`config.mk`:
```
export PLATFORM = asap7
export DESIGN_NAME = maxpool_engine
export DESIGN_NICKNAME = d
export VERILOG_FILES = /design/src/rtl/maxpool_engine.sv
export SDC_FILE = /design/constraint.sdc
export NUM_CORES = 1
export LEC_CHECK = 0
export BUFFER_PORTS_ARGS = -buffer_cell BUFx2_ASAP7_75t_R
export CAP_MARGIN = 5
export CORE_MARGIN = 1.5
export CORE_UTILIZATION = 25
export CORNER = BC
export CTS_CLUSTER_SIZE = 8
export DETAILED_ROUTE_END_ITERATION = 8
export PLACE_DENSITY_LB_ADDON = 0.3
export SLEW_MARGIN = 20
export SYNTH_ARGS = -nofsm -noshare
export SYNTH_HDL_FRONTEND = slang
export SYNTH_SLANG_ARGS = --single-unit
```
`constraint.sdc`:
```
# times in ps, capacitances in fF
create_clock -name clk -period 1370 [get_ports clk]
set_input_delay 137 -clock clk [delete_from_list [all_inputs] [get_ports clk]]
set_output_delay 137 -clock clk [all_outputs]
set_load 1 [all_outputs]
```
`src/rtl/maxpool_engine.sv`:
```
// 2x2 stride-2 max/average pooling engine over a multi-channel BRAM image.
// Results are packed PACK per word and sent on a valid/ready write port.
module maxpool_engine #(
  parameter int DATA_W   = 16,
  parameter int IMG_W    = 40,
  parameter int IMG_H    = 40,
  parameter int CHANNELS = 4,
  parameter int PACK     = 4,
  parameter int RD_LAT   = 1,
  parameter int ADDR_W   = 16,
  parameter int SIGNED   = 1
) (
  input  logic                   clk,
  input  logic                   rst,
  input  logic                   start,
  input  logic                   mode,
  output logic [ADDR_W-1:0]      rd_addr,
  output logic                   rd_en,
  input  logic [DATA_W-1:0]      rd_data,
  output logic [DATA_W*PACK-1:0] out_data,
  output logic [ADDR_W-1:0]      out_addr,
  output logic                   out_valid,
  input  logic                   out_ready,
  output logic                   busy,
  output logic                   ch_done,
  output logic [7:0]             ch_idx,
  output logic                   all_done
);

  localparam int WO    = IMG_W / 2;
  localparam int HO    = IMG_H / 2;
  localparam int XW    = $clog2(WO + 1);
  localparam int YW    = $clog2(HO + 1);
  localparam int SW    = $clog2(PACK + 1);
  localparam int PW    = DATA_W * PACK;
  localparam int PLANE = IMG_W * IMG_H;

  if ((IMG_W % 2) != 0 || (IMG_H % 2) != 0) begin : g_geom_chk
    $error("maxpool_engine: IMG_W and IMG_H must be even");
  end

  typedef enum logic [2:0] {
    IDLE, RD, WAIT, RED, EMIT
  } state_t;

  state_t state_q, state_d;

  logic              mode_q;
  logic [7:0]        ch_q;
  logic [ADDR_W-1:0] ch_base_q;
  logic [XW-1:0]     wx_q;
  logic [YW-1:0]     wy_q;
  logic [SW-1:0]     slot_q;
  logic [1:0]        q_q;
  logic [1:0]        wcnt_q;
  logic [1:0]        cap_q;
  logic [RD_LAT-1:0] dly_q;
  logic [DATA_W-1:0] smp_q [4];
  logic [PW-1:0]     pack_q;
  logic [ADDR_W-1:0] oaddr_q;
  logic              ch_end_q;
  logic              busy_q;
  logic              ch_done_q;
  logic              all_done_q;

  logic              last_win;
  logic              last_ch;
  logic              emit_now;
  logic [YW:0]       row;
  logic [XW:0]       col;
  logic [ADDR_W-1:0] rd_addr_c;
  logic [DATA_W-1:0] mx;
  logic [DATA_W+1:0] sum;
  logic [DATA_W-1:0] red;

  function automatic logic gt(input logic [DATA_W-1:0] a,
                              input logic [DATA_W-1:0] b);
    if (SIGNED != 0) return $signed(a) > $signed(b);
    else return a > b;
  endfunction

  function automatic logic [DATA_W+1:0] ext(input logic [DATA_W-1:0] x);
    if (SIGNED != 0) return {{2{x[DATA_W-1]}}, x};
    else return {2'b00, x};
  endfunction

  assign last_win = (wx_q == XW'(WO - 1)) && (wy_q == YW'(HO - 1));
  assign last_ch  = (ch_q == 8'(CHANNELS - 1));
  assign emit_now = (slot_q == SW'(PACK - 1)) || last_win;

  assign row       = {wy_q, q_q[1]};
  assign col       = {wx_q, q_q[0]};
  assign rd_addr_c = ch_base_q
                   + ADDR_W'(row) * ADDR_W'(IMG_W)
                   + ADDR_W'(col);

  // Strict greater-than keeps the earlier sample on ties.
  always_comb begin
    mx = smp_q[0];
    for (int i = 1; i < 4; i++) begin
      if (gt(smp_q[i], mx)) mx = smp_q[i];
    end
  end

  assign sum = ext(smp_q[0]) + ext(smp_q[1])
             + ext(smp_q[2]) + ext(smp_q[3]);
  assign red = mode_q ? DATA_W'(sum >> 2) : mx;

  always_ff @(posedge clk) begin
    if (rst) state_q <= IDLE;
    else     state_q <= state_d;
  end

  always_comb begin
    state_d = state_q;
    unique case (state_q)
      IDLE: if (start) state_d = RD;
      RD:   if (q_q == 2'd3) state_d = WAIT;
      WAIT: if (wcnt_q == 2'(RD_LAT - 1)) state_d = RED;
      RED:  state_d = emit_now ? EMIT : RD;
      EMIT: begin
        if (out_ready) begin
          state_d = (ch_end_q && last_ch) ? IDLE : RD;
        end
      end
      default: state_d = IDLE;
    endcase
  end

  always_ff @(posedge clk) begin
    if (rst) begin
      mode_q     <= 1'b0;
      ch_q       <= '0;
      ch_base_q  <= '0;
      wx_q       <= '0;
      wy_q       <= '0;
      slot_q     <= '0;
      q_q        <= '0;
      wcnt_q     <= '0;
      cap_q      <= '0;
      dly_q      <= '0;
      smp_q      <= '{default: '0};
      pack_q     <= '0;
      oaddr_q    <= '0;
      ch_end_q   <= 1'b0;
      busy_q     <= 1'b0;
      ch_done_q  <= 1'b0;
      all_done_q <= 1'b0;
    end else begin
      ch_done_q  <= 1'b0;
      all_done_q <= 1'b0;
      // Capture follows the read-strobe delay line, not the FSM state.
      dly_q <= RD_LAT'({dly_q, rd_en});
      if (dly_q[RD_LAT-1]) begin
        smp_q[cap_q] <= rd_data;
        cap_q        <= cap_q + 2'd1;
      end
      unique case (state_q)
        IDLE: begin
          if (start) begin
            mode_q    <= mode;
            busy_q    <= 1'b1;
            ch_q      <= '0;
            ch_base_q <= '0;
            wx_q      <= '0;
            wy_q      <= '0;
            slot_q    <= '0;
            q_q       <= '0;
            cap_q     <= '0;
            pack_q    <= '0;
            oaddr_q   <= '0;
            ch_end_q  <= 1'b0;
          end
        end
        RD: begin
          q_q    <= q_q + 2'd1;
          wcnt_q <= '0;
        end
        WAIT: wcnt_q <= wcnt_q + 2'd1;
        RED: begin
          pack_q[int'(slot_q)*DATA_W +: DATA_W] <= red;
          slot_q   <= emit_now ? '0 : slot_q + SW'(1);
          ch_end_q <= last_win;
          if (last_win) begin
            wx_q <= '0;
            wy_q <= '0;
          end else if (wx_q == XW'(WO - 1)) begin
            wx_q <= '0;
            wy_q <= wy_q + YW'(1);
          end else begin
            wx_q <= wx_q + XW'(1);
          end
        end
        EMIT: begin
          if (out_ready) begin
            pack_q  <= '0;
            oaddr_q <= oaddr_q + ADDR_W'(1);
            if (ch_end_q) begin
              ch_done_q <= 1'b1;
              ch_end_q  <= 1'b0;
              if (last_ch) begin
                all_done_q <= 1'b1;
                busy_q     <= 1'b0;
              end else begin
                ch_q      <= ch_q + 8'd1;
                ch_base_q <= ch_base_q + ADDR_W'(PLANE);
              end
            end
          end
        end
        default: ;
      endcase
    end
  end

  assign rd_en     = (state_q == RD);
  assign rd_addr   = rd_en ? rd_addr_c : '0;
  assign out_valid = (state_q == EMIT);
  assign out_data  = out_valid ? pack_q : '0;
  assign out_addr  = oaddr_q;
  assign busy      = busy_q;
  assign ch_done   = ch_done_q;
  assign ch_idx    = ch_q;
  assign all_done  = all_done_q;

endmodule

```
`asap7_excerpts/config.mk`:
```
# Some lines of asap7/config.mk
# The design's config.mk overrides what is set with ?=.
export DONT_USE_CELLS          = *x1p*_ASAP7* *xp*_ASAP7*
export DONT_USE_CELLS          += SDF* ICG*
export PLACE_DENSITY ?= 0.60
export MIN_ROUTING_LAYER       ?= M2
export MIN_CLK_ROUTING_LAYER   ?= M4
export MAX_ROUTING_LAYER       ?= M7
```
`asap7_excerpts/tech.lef`:
```
# Some lines of asap7/lef/asap7_tech_1x_201209.lef
LAYER M1
  TYPE ROUTING ;
  DIRECTION VERTICAL ;
  PITCH 0.036 ;
  WIDTH 0.018 ;
END M1
LAYER M2
  TYPE ROUTING ;
  DIRECTION HORIZONTAL ;
  WIDTH 0.018 ;
  PITCH 0.045 0.036 ;
END M2
LAYER M3
  TYPE ROUTING ;
  DIRECTION VERTICAL ;
  PITCH 0.036 ;
  WIDTH 0.018 ;
END M3
LAYER M4
  TYPE ROUTING ;
  DIRECTION HORIZONTAL ;
  PITCH 0.048 ;
  WIDTH 0.024 ;
END M4
LAYER M5
  TYPE ROUTING ;
  DIRECTION VERTICAL ;
  PITCH 0.048 ;
  WIDTH 0.024 ;
END M5
LAYER M6
  TYPE ROUTING ;
  DIRECTION HORIZONTAL ;
  PITCH 0.064 ;
  WIDTH 0.032 ;
END M6
LAYER M7
  TYPE ROUTING ;
  DIRECTION VERTICAL ;
  PITCH 0.064 ;
  WIDTH 0.032 ;
  TYPE ROUTING ;
  DIRECTION VERTICAL ;
END M7
# Some lines of asap7/lef/asap7sc7p5t_28_R_1x_220121a.lef
SITE asap7sc7p5t
  CLASS CORE ;
  SIZE 0.054 BY 0.270 ;
END asap7sc7p5t
```
`asap7_excerpts/setRC.tcl`:
```
# Some lines of asap7/setRC.tcl
# Resistance in kohm and capacitance in fF, per um of wire. Final timing uses extracted values instead.
set_layer_rc -layer M2 -resistance 4.62311E-02 -capacitance 1.84542E-01
set_layer_rc -layer M3 -resistance 3.63251E-02 -capacitance 1.53955E-01
set_layer_rc -layer M4 -resistance 2.03083E-02 -capacitance 1.89434E-01
set_layer_rc -layer M5 -resistance 1.93005E-02 -capacitance 1.71593E-01
set_layer_rc -layer M6 -resistance 1.18619E-02 -capacitance 1.76146E-01
set_layer_rc -layer M7 -resistance 1.25311E-02 -capacitance 1.47030E-01
set_wire_rc -signal -resistance 3.23151E-02 -capacitance 1.73323E-01
set_wire_rc -clock -resistance 5.13971E-02 -capacitance 1.44549E-01
```
`asap7_excerpts/cells.lib`:
```
/* An excerpt, not the whole library; the values are those that the flow read. Cells: for some kinds
   of gate, the type with the most instances after synthesis of run 1. Some cells of the worst setup
   path after synthesis of run 1 are included. Some of that path's arcs have their delay table, in
   full. Of an arc's conditions, only those that set its delay on the path are kept. Units and
   nominal conditions, the same in each file, are given once. Other cells, attributes and tables are
   omitted. */
/* asap7/lib/NLDM/asap7sc7p5t_AO_RVT_FF_nldm_211120.lib.gz */
library (asap7sc7p5t_AO_RVT_FF_nldm_211120) {
  delay_model : table_lookup;
  capacitive_load_unit (1,ff);
  leakage_power_unit : "1pW";
  time_unit : "1ps";
  voltage_unit : "1V";
  input_threshold_pct_fall : 50;
  input_threshold_pct_rise : 50;
  nom_temperature : 0;
  nom_voltage : 0.77;
  output_threshold_pct_fall : 50;
  output_threshold_pct_rise : 50;
  slew_lower_threshold_pct_fall : 10;
  slew_lower_threshold_pct_rise : 10;
  slew_upper_threshold_pct_fall : 90;
  slew_upper_threshold_pct_rise : 90;
  operating_conditions (PVT_0P77V_0C) {
    process : 1;
    temperature : 0;
    voltage : 0.77;
  }
  lu_table_template (delay_template_7x7_x1) {
    variable_1 : input_net_transition;
    variable_2 : total_output_net_capacitance;
  }
  cell (AO33x2_ASAP7_75t_R) {
    area : 0.1458;
    pin (Y) {
      direction : output;
      function : "(A1 * A2 * A3) + (B1 * B2 * B3)";
      timing () {
        related_pin : "B3";
        timing_sense : positive_unate;
        timing_type : combinational;
        when : "(A1 * A2 * !A3 * B1 * B2)";
        cell_fall (delay_template_7x7_x1) {
          index_1 ("5, 10, 20, 40, 80, 160, 320");
          index_2 ("1.44, 2.88, 5.76, 11.52, 23.04, 46.08, 92.16");
          values ( \
            "29.7438, 32.7735, 37.5784, 45.5317, 59.669, 86.727, 140.319", \
            "31.1338, 34.1757, 38.9753, 46.9237, 61.0966, 88.1475, 141.737", \
            "34.0594, 37.1003, 41.9078, 49.8593, 64.0527, 91.1167, 144.689", \
            "40.5755, 43.611, 48.4043, 56.3398, 70.4509, 97.5093, 151.072", \
            "51.615, 54.7803, 59.6316, 67.7227, 81.73, 108.748, 162.278", \
            "67.2196, 70.683, 75.8837, 84.1229, 98.4358, 125.541, 179.238", \
            "90.1083, 94.006, 99.7849, 108.457, 122.975, 150.154, 203.814" \
          );
        }
      }
    }
    pin (A1) {
      direction : input;
      capacitance : 0.545852;
      rise_capacitance : 0.540959;
      fall_capacitance : 0.545852;
    }
    pin (A2) {
      direction : input;
      capacitance : 0.48147;
      rise_capacitance : 0.48147;
      fall_capacitance : 0.478782;
    }
    pin (A3) {
      direction : input;
      capacitance : 0.514887;
      rise_capacitance : 0.514887;
      fall_capacitance : 0.511435;
    }
    pin (B1) {
      direction : input;
      capacitance : 0.579361;
      rise_capacitance : 0.578952;
      fall_capacitance : 0.579361;
    }
    pin (B2) {
      direction : input;
      capacitance : 0.521092;
      rise_capacitance : 0.521092;
      fall_capacitance : 0.514242;
    }
    pin (B3) {
      direction : input;
      capacitance : 0.542474;
      rise_capacitance : 0.542474;
      fall_capacitance : 0.534776;
    }
  }
}
/* asap7/lib/NLDM/asap7sc7p5t_INVBUF_RVT_FF_nldm_220122.lib.gz */
library (asap7sc7p5t_INVBUF_RVT_FF_nldm_211120) {
  cell (INVx1_ASAP7_75t_R) {
    area : 0.04374;
    leakage_power () {
      value : 32.6162;
    }
    pin (Y) {
      direction : output;
      function : "!A";
    }
    pin (A) {
      direction : input;
      capacitance : 0.683716;
      rise_capacitance : 0.683678;
      fall_capacitance : 0.683716;
    }
  }
}
/* asap7/lib/NLDM/asap7sc7p5t_OA_RVT_FF_nldm_211120.lib.gz */
library (asap7sc7p5t_OA_RVT_FF_nldm_211120) {
  lu_table_template (delay_template_7x7_x1) {
    variable_1 : input_net_transition;
    variable_2 : total_output_net_capacitance;
  }
  cell (OA211x2_ASAP7_75t_R) {
    area : 0.11664;
    leakage_power () {
      value : 109.87;
    }
    pin (Y) {
      direction : output;
      function : "(A1 * B * C) + (A2 * B * C)";
    }
    pin (A1) {
      direction : input;
      capacitance : 0.541166;
      rise_capacitance : 0.536639;
      fall_capacitance : 0.541166;
    }
    pin (A2) {
      direction : input;
      capacitance : 0.570419;
      rise_capacitance : 0.570067;
      fall_capacitance : 0.570419;
    }
    pin (B) {
      direction : input;
      capacitance : 0.437017;
      rise_capacitance : 0.437017;
      fall_capacitance : 0.430291;
    }
    pin (C) {
      direction : input;
      capacitance : 0.447261;
      rise_capacitance : 0.447261;
      fall_capacitance : 0.439142;
    }
  }
  cell (OA21x2_ASAP7_75t_R) {
    area : 0.10206;
    pin (Y) {
      direction : output;
      function : "(A1 * B) + (A2 * B)";
      timing () {
        related_pin : "A2";
        timing_sense : positive_unate;
        timing_type : combinational;
        cell_fall (delay_template_7x7_x1) {
          index_1 ("5, 10, 20, 40, 80, 160, 320");
          index_2 ("1.44, 2.88, 5.76, 11.52, 23.04, 46.08, 92.16");
          values ( \
            "16.8908, 19.3758, 23.4994, 30.7403, 44.3639, 71.1847, 124.669", \
            "18.2879, 20.7219, 24.8418, 32.0861, 45.7278, 72.5619, 126.048", \
            "21.2878, 23.7336, 27.8441, 35.063, 48.6815, 75.5031, 128.989", \
            "25.9783, 28.526, 32.736, 40.0696, 53.6931, 80.4713, 133.941", \
            "32.7493, 35.4234, 39.6951, 47.078, 60.8561, 87.7316, 141.215", \
            "42.1868, 45.1017, 49.6483, 57.189, 70.8879, 97.8209, 151.503", \
            "55.9443, 59.1944, 64.178, 72.1613, 86.1501, 112.922, 166.247" \
          );
        }
      }
    }
    pin (A1) {
      direction : input;
      capacitance : 0.618357;
      rise_capacitance : 0.61012;
      fall_capacitance : 0.618357;
    }
    pin (A2) {
      direction : input;
      capacitance : 0.64849;
      rise_capacitance : 0.64849;
      fall_capacitance : 0.648421;
    }
    pin (B) {
      direction : input;
      capacitance : 0.636321;
      rise_capacitance : 0.636321;
      fall_capacitance : 0.629252;
    }
  }
}
/* asap7/lib/NLDM/asap7sc7p5t_SIMPLE_RVT_FF_nldm_211120.lib.gz */
library (asap7sc7p5t_SIMPLE_RVT_FF_nldm_250407) {
  lu_table_template (delay_template_7x7) {
    variable_1 : input_net_transition;
    variable_2 : total_output_net_capacitance;
  }
  cell (AND3x1_ASAP7_75t_R) {
    area : 0.08748;
    cell_leakage_power : 64.4823;
    leakage_power () {
      value : 64.4823;
    }
    pin (Y) {
      direction : output;
      function : "(A * B * C)";
    }
    pin (A) {
      direction : input;
      capacitance : 0.653322;
      rise_capacitance : 0.652422;
      fall_capacitance : 0.653322;
    }
    pin (B) {
      direction : input;
      capacitance : 0.612447;
      rise_capacitance : 0.612447;
      fall_capacitance : 0.601276;
    }
    pin (C) {
      direction : input;
      capacitance : 0.645417;
      rise_capacitance : 0.645417;
      fall_capacitance : 0.633478;
    }
  }
  cell (FAx1_ASAP7_75t_R) {
    area : 0.20412;
    pin (CON) {
      direction : output;
      function : "(!A * !B) + (!A * !CI) + (!B * !CI)";
    }
    pin (SN) {
      direction : output;
      function : "(A * B * !CI) + (A * !B * CI) + (!A * B * CI) + (!A * !B * !CI)";
      timing () {
        related_pin : "B";
        timing_sense : non_unate;
        timing_type : combinational;
        cell_fall (delay_template_7x7) {
          index_1 ("5, 10, 20, 40, 80, 160, 320");
          index_2 ("0.72, 1.44, 2.88, 5.76, 11.52, 23.04, 46.08");
          values ( \
            "26.0642, 35.2077, 53.072, 88.2657, 158.28, 298.339, 577.99", \
            "27.3898, 36.5802, 54.5155, 89.7752, 159.843, 299.853, 579.414", \
            "30.2927, 39.5261, 57.5141, 92.8292, 163.034, 303.031, 582.783", \
            "35.8554, 45.5019, 63.7409, 99.1487, 169.394, 309.532, 589.118", \
            "43.9678, 55.1111, 75.2914, 111.829, 182.271, 322.397, 602.209", \
            "55.5913, 68.6726, 92.3052, 133.974, 207.855, 348.594, 628.31", \
            "72.643, 88.2233, 116.248, 165.319, 250.596, 399.648, 681" \
          );
        }
      }
    }
    pin (A) {
      direction : input;
      capacitance : 2.04328;
      rise_capacitance : 2.04328;
      fall_capacitance : 2.0414;
    }
    pin (B) {
      direction : input;
      capacitance : 2.24198;
      rise_capacitance : 2.23871;
      fall_capacitance : 2.24198;
    }
    pin (CI) {
      direction : input;
      capacitance : 1.65129;
      rise_capacitance : 1.64904;
      fall_capacitance : 1.65129;
    }
  }
  cell (NAND2x1_ASAP7_75t_R) {
    area : 0.08748;
    cell_leakage_power : 73.0228;
    leakage_power () {
      value : 73.0228;
    }
    pin (Y) {
      direction : output;
      function : "(!A) + (!B)";
    }
    pin (A) {
      direction : input;
      capacitance : 1.07898;
      rise_capacitance : 1.07898;
      fall_capacitance : 1.04531;
    }
    pin (B) {
      direction : input;
      capacitance : 1.08055;
      rise_capacitance : 1.07894;
      fall_capacitance : 1.08055;
    }
  }
}
/* asap7/lib/NLDM/asap7sc7p5t_SEQ_RVT_FF_nldm_220123.lib */
library (asap7sc7p5t_SEQ_RVT_FF_nldm_220123) {
  cell (DFFHQNx1_ASAP7_75t_R) {
    area : 0.2916;
    leakage_power () {
      value : 150.698;
    }
    pin (QN) {
      direction : output;
      function : "IQN";
    }
    pin (CLK) {
      direction : input;
      capacitance : 0.52201;
      rise_capacitance : 0.517449;
      fall_capacitance : 0.52201;
    }
    pin (D) {
      direction : input;
      capacitance : 0.62135;
      rise_capacitance : 0.62135;
      fall_capacitance : 0.619256;
    }
    ff (IQN,IQNN) {
      clocked_on : "CLK";
      next_state : "!D";
    }
  }
}
```
Word-level counts from Yosys, hierarchy flattened
Cells that the tools add are included.
- add/subtract/negate cells: 15
- $mul: 1
- magnitude comparators: 5
- equality and inequality tests: 17
- shifts and indexed selects: 2
- mux-type cells: 58
- bitwise operators: 4
- reductions and logical operators: 22
- operators with widths (operator ; number):
    64-bit 2-to-1 mux ; 3
    64-bit case mux with 3 select lines ; 1
    16-bit 2-to-1 mux ; 11
    64-bit bitwise mux ; 2
    16-bit case mux with 2 select lines ; 2
    16-bit by 33-bit variable shift with 64-bit output (first input constant) ; 1
    16-bit by 33-bit variable part select with 64-bit output ; 1
    16-bit > comparator ; 3
    7-bit negation with 33-bit output ; 1
    16-bit demux with 2-bit select ; 1
    8-bit 2-to-1 mux ; 4
    5-bit 2-to-1 mux ; 5
    3-bit 2-to-1 mux ; 7
    5-bit case mux with 2 select lines ; 2
    17-bit by 16-bit adder with 18-bit output ; 1
    18-bit adder ; 1
    16-bit by 16-bit adder with 17-bit output ; 1
    16-bit by 1-bit adder with 16-bit output (second input constant) ; 1
    16-bit by 11-bit adder with 16-bit output (second input constant) ; 1
    16-bit by 12-bit adder with 16-bit output ; 1
    16-bit by 6-bit adder with 16-bit output ; 1
    8-bit case mux with 2 select lines ; 1
    3-bit case mux with 5 select lines ; 1
    5-bit by 1-bit adder with 5-bit output (second input constant) ; 2
    35 further kinds ; 69
- flip-flop bits (word level): 196
- word-level logic and storage cells: 145

Longest topological paths before layout
Gate-level depths: netlist of run 1.
- depth after elaboration: 10
- gate-level depth with buffers: 29

Least setup slack after synthesis of run 1
Ideal clock, no wire load.
- path type: reg-to-reg
- from: register smp_q[17] (netlist bit)
- to: register pack_q[61]
- library setup time: 8.6 ps
- arrival: 563.3 ps
- data required time: 1361.4 ps
- setup slack: 798.1 ps
- stages on the path, launching flop included: 28
- path buffers: 0
- clock period less this slack: 571.9 ps
- path through: DFFHQNx1 -> INVx1 -> FAx1 -> INVx1 -> FAx1 -> OR3x1 -> INVx1 -> FAx1 -> INVx1 -> FAx1 -> INVx1 -> FAx1 -> INVx1 -> FAx1 -> INVx1 -> FAx1 -> MAJx2 -> MAJx2 -> MAJx2 -> MAJx2 -> MAJx2 -> MAJx2 -> MAJx2 -> MAJx2 -> XNOR2x2 -> OA21x2 -> AO33x2 -> AO22x1
- word-level cells in the longest chain between the ends: 8
- elaborated cells between the ends (all ways): 10
- those cells by class: add/sub: 2; order compare: 2; shift: 1; mux: 5
- RTL lines (item ; line ; RTL):
    start, declared ; 58 ; logic [DATA_W-1:0] smp_q [4];
    start signal, assigned by index ; 155 ; smp_q[cap_q] <= rd_data;
    16-bit > comparator ; 78 ; if (SIGNED != 0) return $signed(a) > $signed(b);
    16-bit 2-to-1 mux ; 101 ; if (gt(smp_q[i], mx)) mx = smp_q[i];
    16-bit > comparator ; 78 ;
    16-bit 2-to-1 mux ; 101 ;
    16-bit 2-to-1 mux * ; 107 ; assign red = mode_q ? DATA_W'(sum >> 2) : mx;
    16-bit by 33-bit variable part select with 64-bit output * ; 181 ; pack_q[int'(slot_q)*DATA_W +: DATA_W] <= red;
    64-bit bitwise mux * ; 181 ;
    64-bit case mux with 3 select lines * ; 158 ; unique case (state_q)
    end signal, assigned by index ; 181 ;
    end, declared ; 59 ; logic [PW-1:0] pack_q;
Mark *: on every way between the ends. The rest lies on a longest branch, timed or not.
A chain may end at the register's enable or synchronous reset.

Worst setup path after layout of run 1
- from: register smp_q[43] (netlist bit)
- to: register pack_q[20]
- word-level cells in the longest chain between the ends: 10
- elaborated cells between the ends (all ways): 13
- those cells by class: add/sub: 3; order compare: 3; shift: 1; mux: 6
- RTL lines (item ; line):
    16-bit > comparator ; 78
    16-bit 2-to-1 mux ; 101
    16-bit > comparator ; 78
    16-bit 2-to-1 mux ; 101
    16-bit > comparator ; 78
    16-bit 2-to-1 mux ; 101
    16-bit 2-to-1 mux * ; 107
    16-bit by 33-bit variable part select with 64-bit output * ; 181
    64-bit bitwise mux * ; 181
    64-bit case mux with 3 select lines * ; 158
Marked as above.

Cells and area after synthesis of run 1, for the excerpt's cell types
- instances and area (cell type ; number ; area (um^2)):
    INVx1 ; 233 ; 10.191
    DFFHQNx1 ; 190 ; 55.404
    NAND2x1 ; 129 ; 11.285
    OA211x2 ; 93 ; 10.848
    AND3x1 ; 90 ; 7.873
    OA21x2 ; 48 ; 4.899
    FAx1 ; 42 ; 8.573
    AO33x2 ; 2 ; 0.292
    types not in the excerpt (41) ; 731 ; 81.502
    all cells ; 1558 ; 190.867

Cell delays on the worst setup path before layout of run 1
Ideal clock, no wire load.
- path type: reg-to-reg
- launch clock arrival: 0.0 ps
- arcs (cell type ; arc ; transitions ; input transition (ps) ; load (fF) ; arc delay (ps)):
    DFFHQNx1 ; CLK to QN ; rise to fall ; 0.0 ; 2.96 ; 40.3
    INVx1 ; A to Y ; fall to rise ; 25.1 ; 5.82 ; 25.6
    FAx1 ; B to SN ; rise to fall ; 38.5 ; 0.68 ; 34.9
    INVx1 ; A to Y ; fall to rise ; 22.2 ; 1.65 ; 12.7
    FAx1 ; CI to SN ; rise to fall ; 15.5 ; 0.65 ; 28.3
    OR3x1 ; C to Y ; fall to fall ; 21.0 ; 0.68 ; 22.3
    INVx1 ; A to Y ; fall to rise ; 8.8 ; 1.65 ; 8.9
    FAx1 ; CI to CON ; rise to fall ; 12.2 ; 0.68 ; 12.9
    INVx1 ; A to Y ; fall to rise ; 19.1 ; 1.65 ; 12.0
    FAx1 ; CI to CON ; rise to fall ; 14.8 ; 0.68 ; 13.7
    INVx1 ; A to Y ; fall to rise ; 19.1 ; 1.65 ; 12.0
    FAx1 ; CI to CON ; rise to fall ; 14.8 ; 0.68 ; 13.7
    (+4 left out) ; - ; - ; - ; - ; -
    MAJx2 ; C to Y ; fall to fall ; 31.4 ; 1.08 ; 24.9
    MAJx2 ; C to Y ; fall to fall ; 8.9 ; 2.16 ; 21.8
    MAJx2 ; C to Y ; fall to fall ; 11.5 ; 1.08 ; 20.6
    MAJx2 ; C to Y ; fall to fall ; 8.9 ; 2.16 ; 21.8
    MAJx2 ; C to Y ; fall to fall ; 11.5 ; 1.08 ; 20.6
    MAJx2 ; C to Y ; fall to fall ; 8.9 ; 2.16 ; 21.8
    MAJx2 ; C to Y ; fall to fall ; 11.5 ; 1.08 ; 20.6
    MAJx2 ; C to Y ; fall to fall ; 8.9 ; 2.16 ; 21.8
    XNOR2x2 ; A to Y ; fall to fall ; 11.5 ; 1.16 ; 20.2
    OA21x2 ; A2 to Y ; fall to fall ; 7.9 ; 0.53 ; 16.2
    AO33x2 ; B3 to Y ; fall to fall ; 6.4 ; 2.09 ; 31.5
    AO22x1 ; B1 to Y ; fall to fall ; 12.9 ; 0.62 ; 19.9
- arrival: 563.3 ps
- data required time: 1361.4 ps
- setup slack: 798.1 ps

==> results of run 1 <==
==> routing by layer <==
metal | vias to the layer above | global-route usage (%)
M1 | 5365 | -
M2 | 8021 | 16.2
M3 | 701 | 11.3
M4 | 93 | 2.25
M5 | 2 | 1.60
M6 | 0 | 0
M7 | - | 0
==> Yosys cell counts, types with 40 or more instances <==
| cell | number |
|---|---|
| AND2x2 | 60 |
| AND3x1 | 90 |
| AO21x1 | 66 |
| AO222x2 | 40 |
| BUFx2 | 89 |
| DFFHQNx1 | 190 |
| FAx1 | 42 |
| INVx1 | 233 |
| NAND2x1 | 129 |
| NOR2x1 | 76 |
| OA211x2 | 93 |
| OA21x2 | 48 |
| OR3x1 | 76 |
| XNOR2x2 | 52 |
==> registers in the layout, indices dropped and copies added, names as in the netlist <==
signal / cells
slot_q: 3
all_done: 1
mode_q: 1
dly_q: 1
ch_base_q: 10
out_addr: 16
ch_idx: 8
ch_done: 1
wcnt_q: 2
state_q: 3
wx_q: 5
busy: 1
ch_end_q: 1
q_q: 2
wy_q: 5
smp_q: 64
cap_q: 2
pack_q: 64
==> worst paths after layout <==
path | start | endpoint | depth (start not counted)
worst max-delay path | smp_q[43] | pack_q[20] | 19
worst min-delay path | pack_q[60] | pack_q[60] | 2
worst max register to register | smp_q[43] | pack_q[20] | 19
worst min register to register | pack_q[60] | pack_q[60] | 2
==> stage by stage <==
| stage | std cells | utilization [%] |
|---|---|---|
| after floorplan | 1558 | - |
| after global placement | 1844 | 26.6 |
| after detailed placement | 1844 | 26.6 |
| after CTS | 1876 | 27.8 |
| after global routing | 1876 | 27.8 |
| final | 1876 | 27.8 |
==> cell type report <==
class | instances | area [sq um]
well taps | 253 | 7.38
repair buffers | 135 | 9.93
multi-input cells | 1031 | 117
tie cells | 1 | 0.0437
fillers | 3406 | 543
flip-flops and latches | 190 | 55.4
clock inverters | 14 | 3.05
clock buffers | 18 | 5.74
inverters | 234 | 10.2
==> report_power, final <==
part	leakage, nW	switching, mW	internal, mW
clock network	7.51	0.109	0.133
logic	102	0.136	0.106
registers	31.3	0.00714	0.216
==> worst max-delay path: stages (launching register included) <==
cell and delay [ps]:
DFFHQNx1 55, XNOR2x1 23, AND4x1 28, AND5x2 28, AND5x2 26, AOI22x1 60, NAND2x1 74, OA211x2 34
AND5x1 31, AND3x1 23, OA21x2 32, OAI21x1 47, AO32x1 47, AO22x1 28, OR4x1 28, OR4x1 28
AND2x4 26, AND2x4 26, OA22x2 25, AO222x2 31
==> cells by family (layout without fill, tap and decap cells) <==
| logic type | Yosys count | in the layout | share of synthesized area (%) |
|---|---|---|---|
| adders and majority gates | 76 | 76 | 6.83 |
| xor gates and xnor gates | 76 | 76 | 6.41 |
| buffers and inverters | 336 | 401 | 9.46 |
| other | 1 | 1 | 0.0229 |
| DFF | 190 | 190 | 29.0 |
| and+or+nand+nor | 500 | 500 | 23.7 |
| AOI/OAI and AO/OA | 379 | 379 | 24.5 |
==> flow_summary.ini, run 1 <==
[synth]
synth.yosys.seq_area_share_pct = 29.0
ys_ff_latch = 190
syn_nets = 1621
synth_area_leaders = DFFHQNx1 29%, NAND2x1 5.9%, OA211x2 5.7%
netlist_area_sq_um = 191
syn_inst = 1558
synth-main-ff-cell = DFFHQNx1
yosys_warnings = 1
netlist.area_leader.share_pct = 29.0
syn_area_per_cell_sq_um = 0.123
async_flop_share_pct = 0
synth_cell_type_count = 49
synth_top_area_cell = DFFHQNx1

[clock_network]
cts_max_path_buffers = 2
ctsResizeCount = 0
cts_hold_buf = 0
htree_levels = 4
clk_pin_slew_ps = 14
numCtsBuffers = 17
cts_setup_buffers = 0
clock_sinks = 190
tritoncts = done
clk_latency_ps = 68
clockRootBuffer = BUFx8

[grt]
globalRouteTotalUtil_pct = 6.39
grt_max_degree = 70
grt_pass1_wl_mm = 7.44
grt_overflow = 0
grt_pass1_vias = 12566

[place]
place_area_sq_um = 200
numPortBuffers = 129
pre_cts_ws_ps = 650
routabilityCongestion = 0.568
dp_hpwl_mm = 3.88

[setup_path]
crit_path_start_kind = register
critPathMaxFanout = 34
cp-end-kind = register
cp_data_required_time_ps = 1427
worst-setup-path-type = register to register
cp.arrival_ps = 785
r2r_setup_slack_ps = 642

[detailed_routing]
wirelength_mm = 5.05
drtPass1Iterations = 4
wl_m2_mm = 2.27
drc = 0
drtIter0Drc = 382
dr_wl_m4_um = 420
vias_per_cell = 7.56
postRouteAntennaNets = 0
wl_per_cell_um = 2.69
wl_m3_mm = 2.21
routed-via-count = 14182

[die]
io-pin-count = 130
initial_core_util_pct = 25.4
dieArea_sq_um = 938
die_w_um = 30.6
coreArea_sq_um = 752
die_height_um = 30.6
num_rows = 101

[timing]
period_share_pct = 53.1
fin_hold_ws_ps = 46.1
post-route-worst-setup-slack_ps = 642
worst_slew_pin_slew_ps = 236
finalSetupViolations = 0
min_period_ps = 728
finalSetupTns_ps = 0
clock_skew_ps = 12.1
finalHoldViolations = 0
relSlewSlack_pct = 26.4
grt_setup_unrepaired = false
drv_slew = 0
fmax_mhz = 1370

[final_layout]
layout_commonest_cell = INVx1
design_area_sq_um = 209
nNetsFinal = 1673
most-common-layout-cells = 233 x INVx1, 190 x DFFHQNx1, 129 x NAND2x1, 129 x BUFx2, 93 x OA211x2
drive_gt1_share_pct = 35.6
antenna_cells_inserted = 0
area_delta_synth_final_pct = 9.59

[power_and_ir_drop]
vdd_ir_drop_max_v = 0.00158
power.density_nw_per_um2 = 3380
leakagePower_nw = 141
power_mw = 0.707

[status]
outcome = finished clean

[flow_run]
maxCapViolations = 0

[worst_hold_path]
hold_class = register to register
Note: power is estimated with default switching activity, not from simulation.
==> inputs of run 2 (changes only) <==
==> constraint.sdc (replaced) <==
# times in ps, capacitances in fF
create_clock -name clk -period 680 [get_ports clk]
set_input_delay 68 -clock clk [delete_from_list [all_inputs] [get_ports clk]]
set_output_delay 68 -clock clk [all_outputs]
set_load 1 [all_outputs]
==> flow_summary.ini, run 2 (same netlist as run 1, synthesis figures left out) <==
[die]
dieArea_sq_um = 938
initial_core_util_pct = 25.4
die_height_um = 30.6
die_w_um = 30.6
io-pin-count = 130
coreArea_sq_um = 752
num_rows = 101

[grt]
grt_pass1_vias = 12628
m4_usage_pct = 2.25
grt_pass1_wl_mm = 7.47
grt_max_degree = 50
m2_usage_pct = 16.7
busiest_layer = M2
grt_overflow = 0
globalRouteTotalUtil_pct = 6.41
use_m3_pct = 11.1

[clock_network]
tritoncts = done
numCtsBuffers = 17
cts_max_path_buffers = 2
clk_latency_ps = 71
clk_pin_slew_ps = 12
ctsResizeCount = 0
clockRootBuffer = BUFx8
htree_levels = 4
clock_sinks = 190
cts_setup_buffers = 0
cts_hold_buf = 0

[timing]
finalSetupViolations = 0
clock_skew_ps = 15.5
min_period_ps = 633
relSlewSlack_pct = 24.0
period_share_pct = 93.1
grt_setup_unrepaired = false
finalHoldViolations = 0
finalSetupTns_ps = 0
post-route-worst-setup-slack_ps = 46.7
worst_slew_pin_slew_ps = 243
drv_slew = 0
fmax_mhz = 1580

[final_layout]
fillers = 3397
most-common-layout-cells = 233 x INVx1, 190 x DFFHQNx1, 130 x BUFx2, 129 x NAND2x1, 93 x OA211x2
area_delta_synth_final_pct = 9.53
nNetsFinal = 1679
drive_gt1_share_pct = 35.8
design_area_sq_um = 209
instances_no_fill = 1882
antenna_cells_inserted = 0
layout_commonest_cell = INVx1

[detailed_routing]
drc = 0
vias_per_cell = 7.60
postRouteAntennaNets = 0
drtPass1Iterations = 4
wl_per_cell_um = 2.68
wirelength_mm = 5.05
drtIter0Drc = 399
routed-via-count = 14298

[setup_path]
r2r_setup_slack_ps = 47
ff2ff_path_depth = 21
cp.arrival_ps = 688
critPathMaxFanout = 33
r2r-end = pack_q[16]
cp_data_required_time_ps = 734
cp-end-kind = register
crit_path_start_kind = register
timing.rr.start = smp_q[61]
worst-setup-path-type = register to register

[power_and_ir_drop]
power.density_nw_per_um2 = 6870
vdd_ir_drop_max_v = 0.00349
power_mw = 1.44
leakagePower_nw = 142

[worst_hold_path]
hold_class = input pin to register
hold_end = smp_q[4]
hold_depth = 2
hp-start = rd_data[4]

[place]
numPortBuffers = 129
dp_cells = 1850
routabilityCongestion = 0.572
dp_hpwl_mm = 3.94
pre_cts_ws_ps = 61.9
place_area_sq_um = 201

[flow_run]
maxCapViolations = 0

[status]
outcome = finished clean
run 2: worst max-delay path by stage:
stage                   start  depth (start not counted)          to  slack, ps
floorplan           smp_q[17]                         27  pack_q[61]        108
global placement    smp_q[43]                         21  pack_q[24]         63
detailed placement  smp_q[43]                         21  pack_q[26]         62
CTS                 smp_q[61]                         21  pack_q[16]         58
global route        smp_q[61]                         21  pack_q[16]         32
finish              smp_q[61]                         21  pack_q[16]         47
run 2: critical path: stages, from the launching register on:
cell and delay (ps):
DFFHQNx1 52, XNOR2x2 28, AND4x1 27, AND5x2 29
AND5x2 26, AOI22x1 13, BUFx3 36, AND2x2 31
OR3x1 26, AND5x1 19, OA211x2 26, OR3x2 26
OAI21x1 22, BUFx3 22, AO21x1 22, XNOR2x2 28
OR5x1 35, OR4x1 28, AND2x4 27, AND2x4 25
OA22x2 26, AO222x2 32
run 2: cell type report:
cell class                      instances  area (sq um)  share of cell area (%)
Clock buffer                           22          6.60                    3.16
Inverter                              234          10.2                    4.90
Clock inverter                         10          1.50                   0.718
Tap cell                              253          7.38                    3.53
Tie cell                                1        0.0437                  0.0209
Sequential cell                       190          55.4                    26.5
Multi-Input combinational cell       1031           117                    56.1
Timing Repair Buffer                  141          10.5                    5.03
run 2: report_power, final:
group / internal [mW] / leakage [nW] / total, mW / switching, mW
Clock: 0.293 / 7.52 / 0.489 / 0.196
Sequential: 0.435 / 31.3 / 0.449 / 0.0137
Combinational: 0.221 / 103 / 0.498 / 0.277
Total: 0.949 / 142 / 1.44 / 0.487
run 2: through the flow:
step,hold slack [ps],utilization (%)
2_1_floorplan,42.2,-
3_3_place_gp,45.1,26.7
3_5_place_dp,45.9,26.7
4_1_cts,21.8,27.8
5_1_grt,15.1,27.8
6_report,20.8,27.8
run 2: routing by layer:
layer  wire, um  vias to the layer above  part of all wire, %
M1            -                     5379                    -
M2         2290                     8075                   45
M3         2160                      747                   43
M4          440                       95                  8.7
M5          166                        2                  3.3
M6            0                        0                    0
M7            0                        -                    0
==> inputs of run 3 (changes only) <==
--- a/config.mk
+++ b/config.mk
@@ -12,7 +12,7 @@
 export CORNER = BC
 export CTS_CLUSTER_SIZE = 8
 export DETAILED_ROUTE_END_ITERATION = 8
-export PLACE_DENSITY_LB_ADDON = 0.3
+export GPL_ROUTABILITY_DRIVEN = 0
 export SLEW_MARGIN = 20
 export SYNTH_ARGS = -nofsm -noshare
 export SYNTH_HDL_FRONTEND = slang
==> flow_summary.ini, run 3 (same netlist as run 1, synthesis figures left out) <==
[clock_network]
tritoncts = done
clk_pin_slew_ps = 13
cts_setup_buffers = 0
cts_max_path_buffers = 2
clock_sinks = 190
ctsResizeCount = 0
clk_latency_ps = 65
numCtsBuffers = 17
cts_hold_buf = 0
htree_levels = 4
clockRootBuffer = BUFx8

[die]
io-pin-count = 130
dieArea_sq_um = 938
num_rows = 101
die_height_um = 30.6
die_w_um = 30.6
coreArea_sq_um = 752
initial_core_util_pct = 25.4

[detailed_routing]
wl_m2_mm = 2.12
drc = 0
drtIter0Drc = 401
vias_per_cell = 7.56
routed-via-count = 14219
dr_wl_m4_um = 480
drtPass1Iterations = 4
wl_m3_mm = 2.16
wirelength_mm = 4.91
postRouteAntennaNets = 0
wl_per_cell_um = 2.61

[worst_hold_path]
hold_class = input pin to register

[timing]
relSlewSlack_pct = 24.8
drv_slew = 0
min_period_ps = 642
finalSetupTns_ps = 0
clock_skew_ps = 8.64
grt_setup_unrepaired = false
worst_slew_pin_slew_ps = 241
post-route-worst-setup-slack_ps = 38.3
fmax_mhz = 1560
finalSetupViolations = 0
period_share_pct = 94.4
finalHoldViolations = 0

[final_layout]
area_delta_synth_final_pct = 9.67
antenna_cells_inserted = 0
fillers = 3370
instances_no_fill = 1882
layout_commonest_cell = INVx1
utilization_pct = 27.8
nNetsFinal = 1679
most-common-layout-cells = 233 x INVx1, 190 x DFFHQNx1, 129 x NAND2x1, 129 x BUFx2, 93 x OA211x2
drive_gt1_share_pct = 35.8

[power_and_ir_drop]
leakagePower_nw = 141
power.density_nw_per_um2 = 6670
vdd_ir_drop_max_v = 0.00302
power_mw = 1.40

[flow_run]
maxCapViolations = 0

[grt]
grt_pass1_wl_mm = 7.34
grt_overflow = 0
grt_pass1_vias = 12653
grt_max_degree = 50
globalRouteTotalUtil_pct = 6.23

[place]
numPortBuffers = 129
dp_cells = 1850
dp_hpwl_mm = 3.87
pre_cts_ws_ps = 44.8

[setup_path]
cp_data_required_time_ps = 736
critPathMaxFanout = 19
cp-end-kind = register
crit_path_start_kind = register
worst-setup-path-type = register to register
cp.arrival_ps = 698

[status]
outcome = finished clean
run 3: changes by cell type in the layout (fill, tap and decap cells not counted), moves of 2 or more:
| cell | previous run | this run |
|---|---|---|
| INVx5 | 4 | 0 |
| INVx3 | 1 | 4 |
| BUFx24 | 2 | 0 |
| CKINVDCx5p33 | 1 | 3 |
| CKINVDCx8 | 0 | 2 |
| INVx8 | 0 | 2 |
run 3: where the power goes:
part	internal, mW	total [mW]	switching, mW
logic	0.219	0.495	0.276
clock network	0.245	0.454	0.209
registers	0.435	0.447	0.0128
total	0.899	1.40	0.498
run 3: layout make-up:
cell class	count	area (sq um)	area share, %
Inverter	234	10.2	4.90
Tap cell	253	7.38	3.52
Clock inverter	15	3.12	1.49
Sequential cell	190	55.4	26.5
Tie cell	1	0.0437	0.0209
Clock buffer	17	5.31	2.54
Timing Repair Buffer	141	10.5	4.99
Multi-Input combinational cell	1031	117	56.1
run 3: worst max-delay path, cell delays in order (launching register included):
cell      delay (ps)
DFFHQNx1          55
XNOR2x1           23
AND4x1            28
AND5x2            28
AND5x2            26
AOI22x1           33
BUFx3             36
AO22x1            28
AOI221x1          11
AND5x1            33
OA21x2            18
OA21x2            30
OAI21x1           31
BUFx3             30
AO21x1            22
OR4x1             27
OR4x1             25
OR4x1             28
AND2x4            26
AND2x4            26
OA22x2            24
AO222x2           31
run 3: through the flow:
| step | instance area [sq um] | hold slack, ps |
|---|---|---|
| finish | 209 | 26.5 |
| global route | 209 | 24.6 |
| CTS | 209 | 21.0 |
| detailed placement | 201 | 44.1 |
| global placement | 201 | 44.0 |
| floorplan | 191 | 42.2 |
run 3: path summary, 6_finish.rpt:
check / from / end / slack, ps / cells past startpoint
hold / removal: rd_data[12] / smp_q[60] / 27 / 2
hold reg to reg: pack_q[28] / pack_q[28] / 45 / 2
setup / recovery: smp_q[43] / pack_q[18] / 38 / 21
setup reg to reg: smp_q[43] / pack_q[18] / 38 / 21
run 3: metal layers:
metal  vias up  GRT usage (%)
M7           -              0
M6           0              0
M5           2           1.61
M4         112           2.46
M3         798           11.2
M2        7930           15.4
M1        5377              -
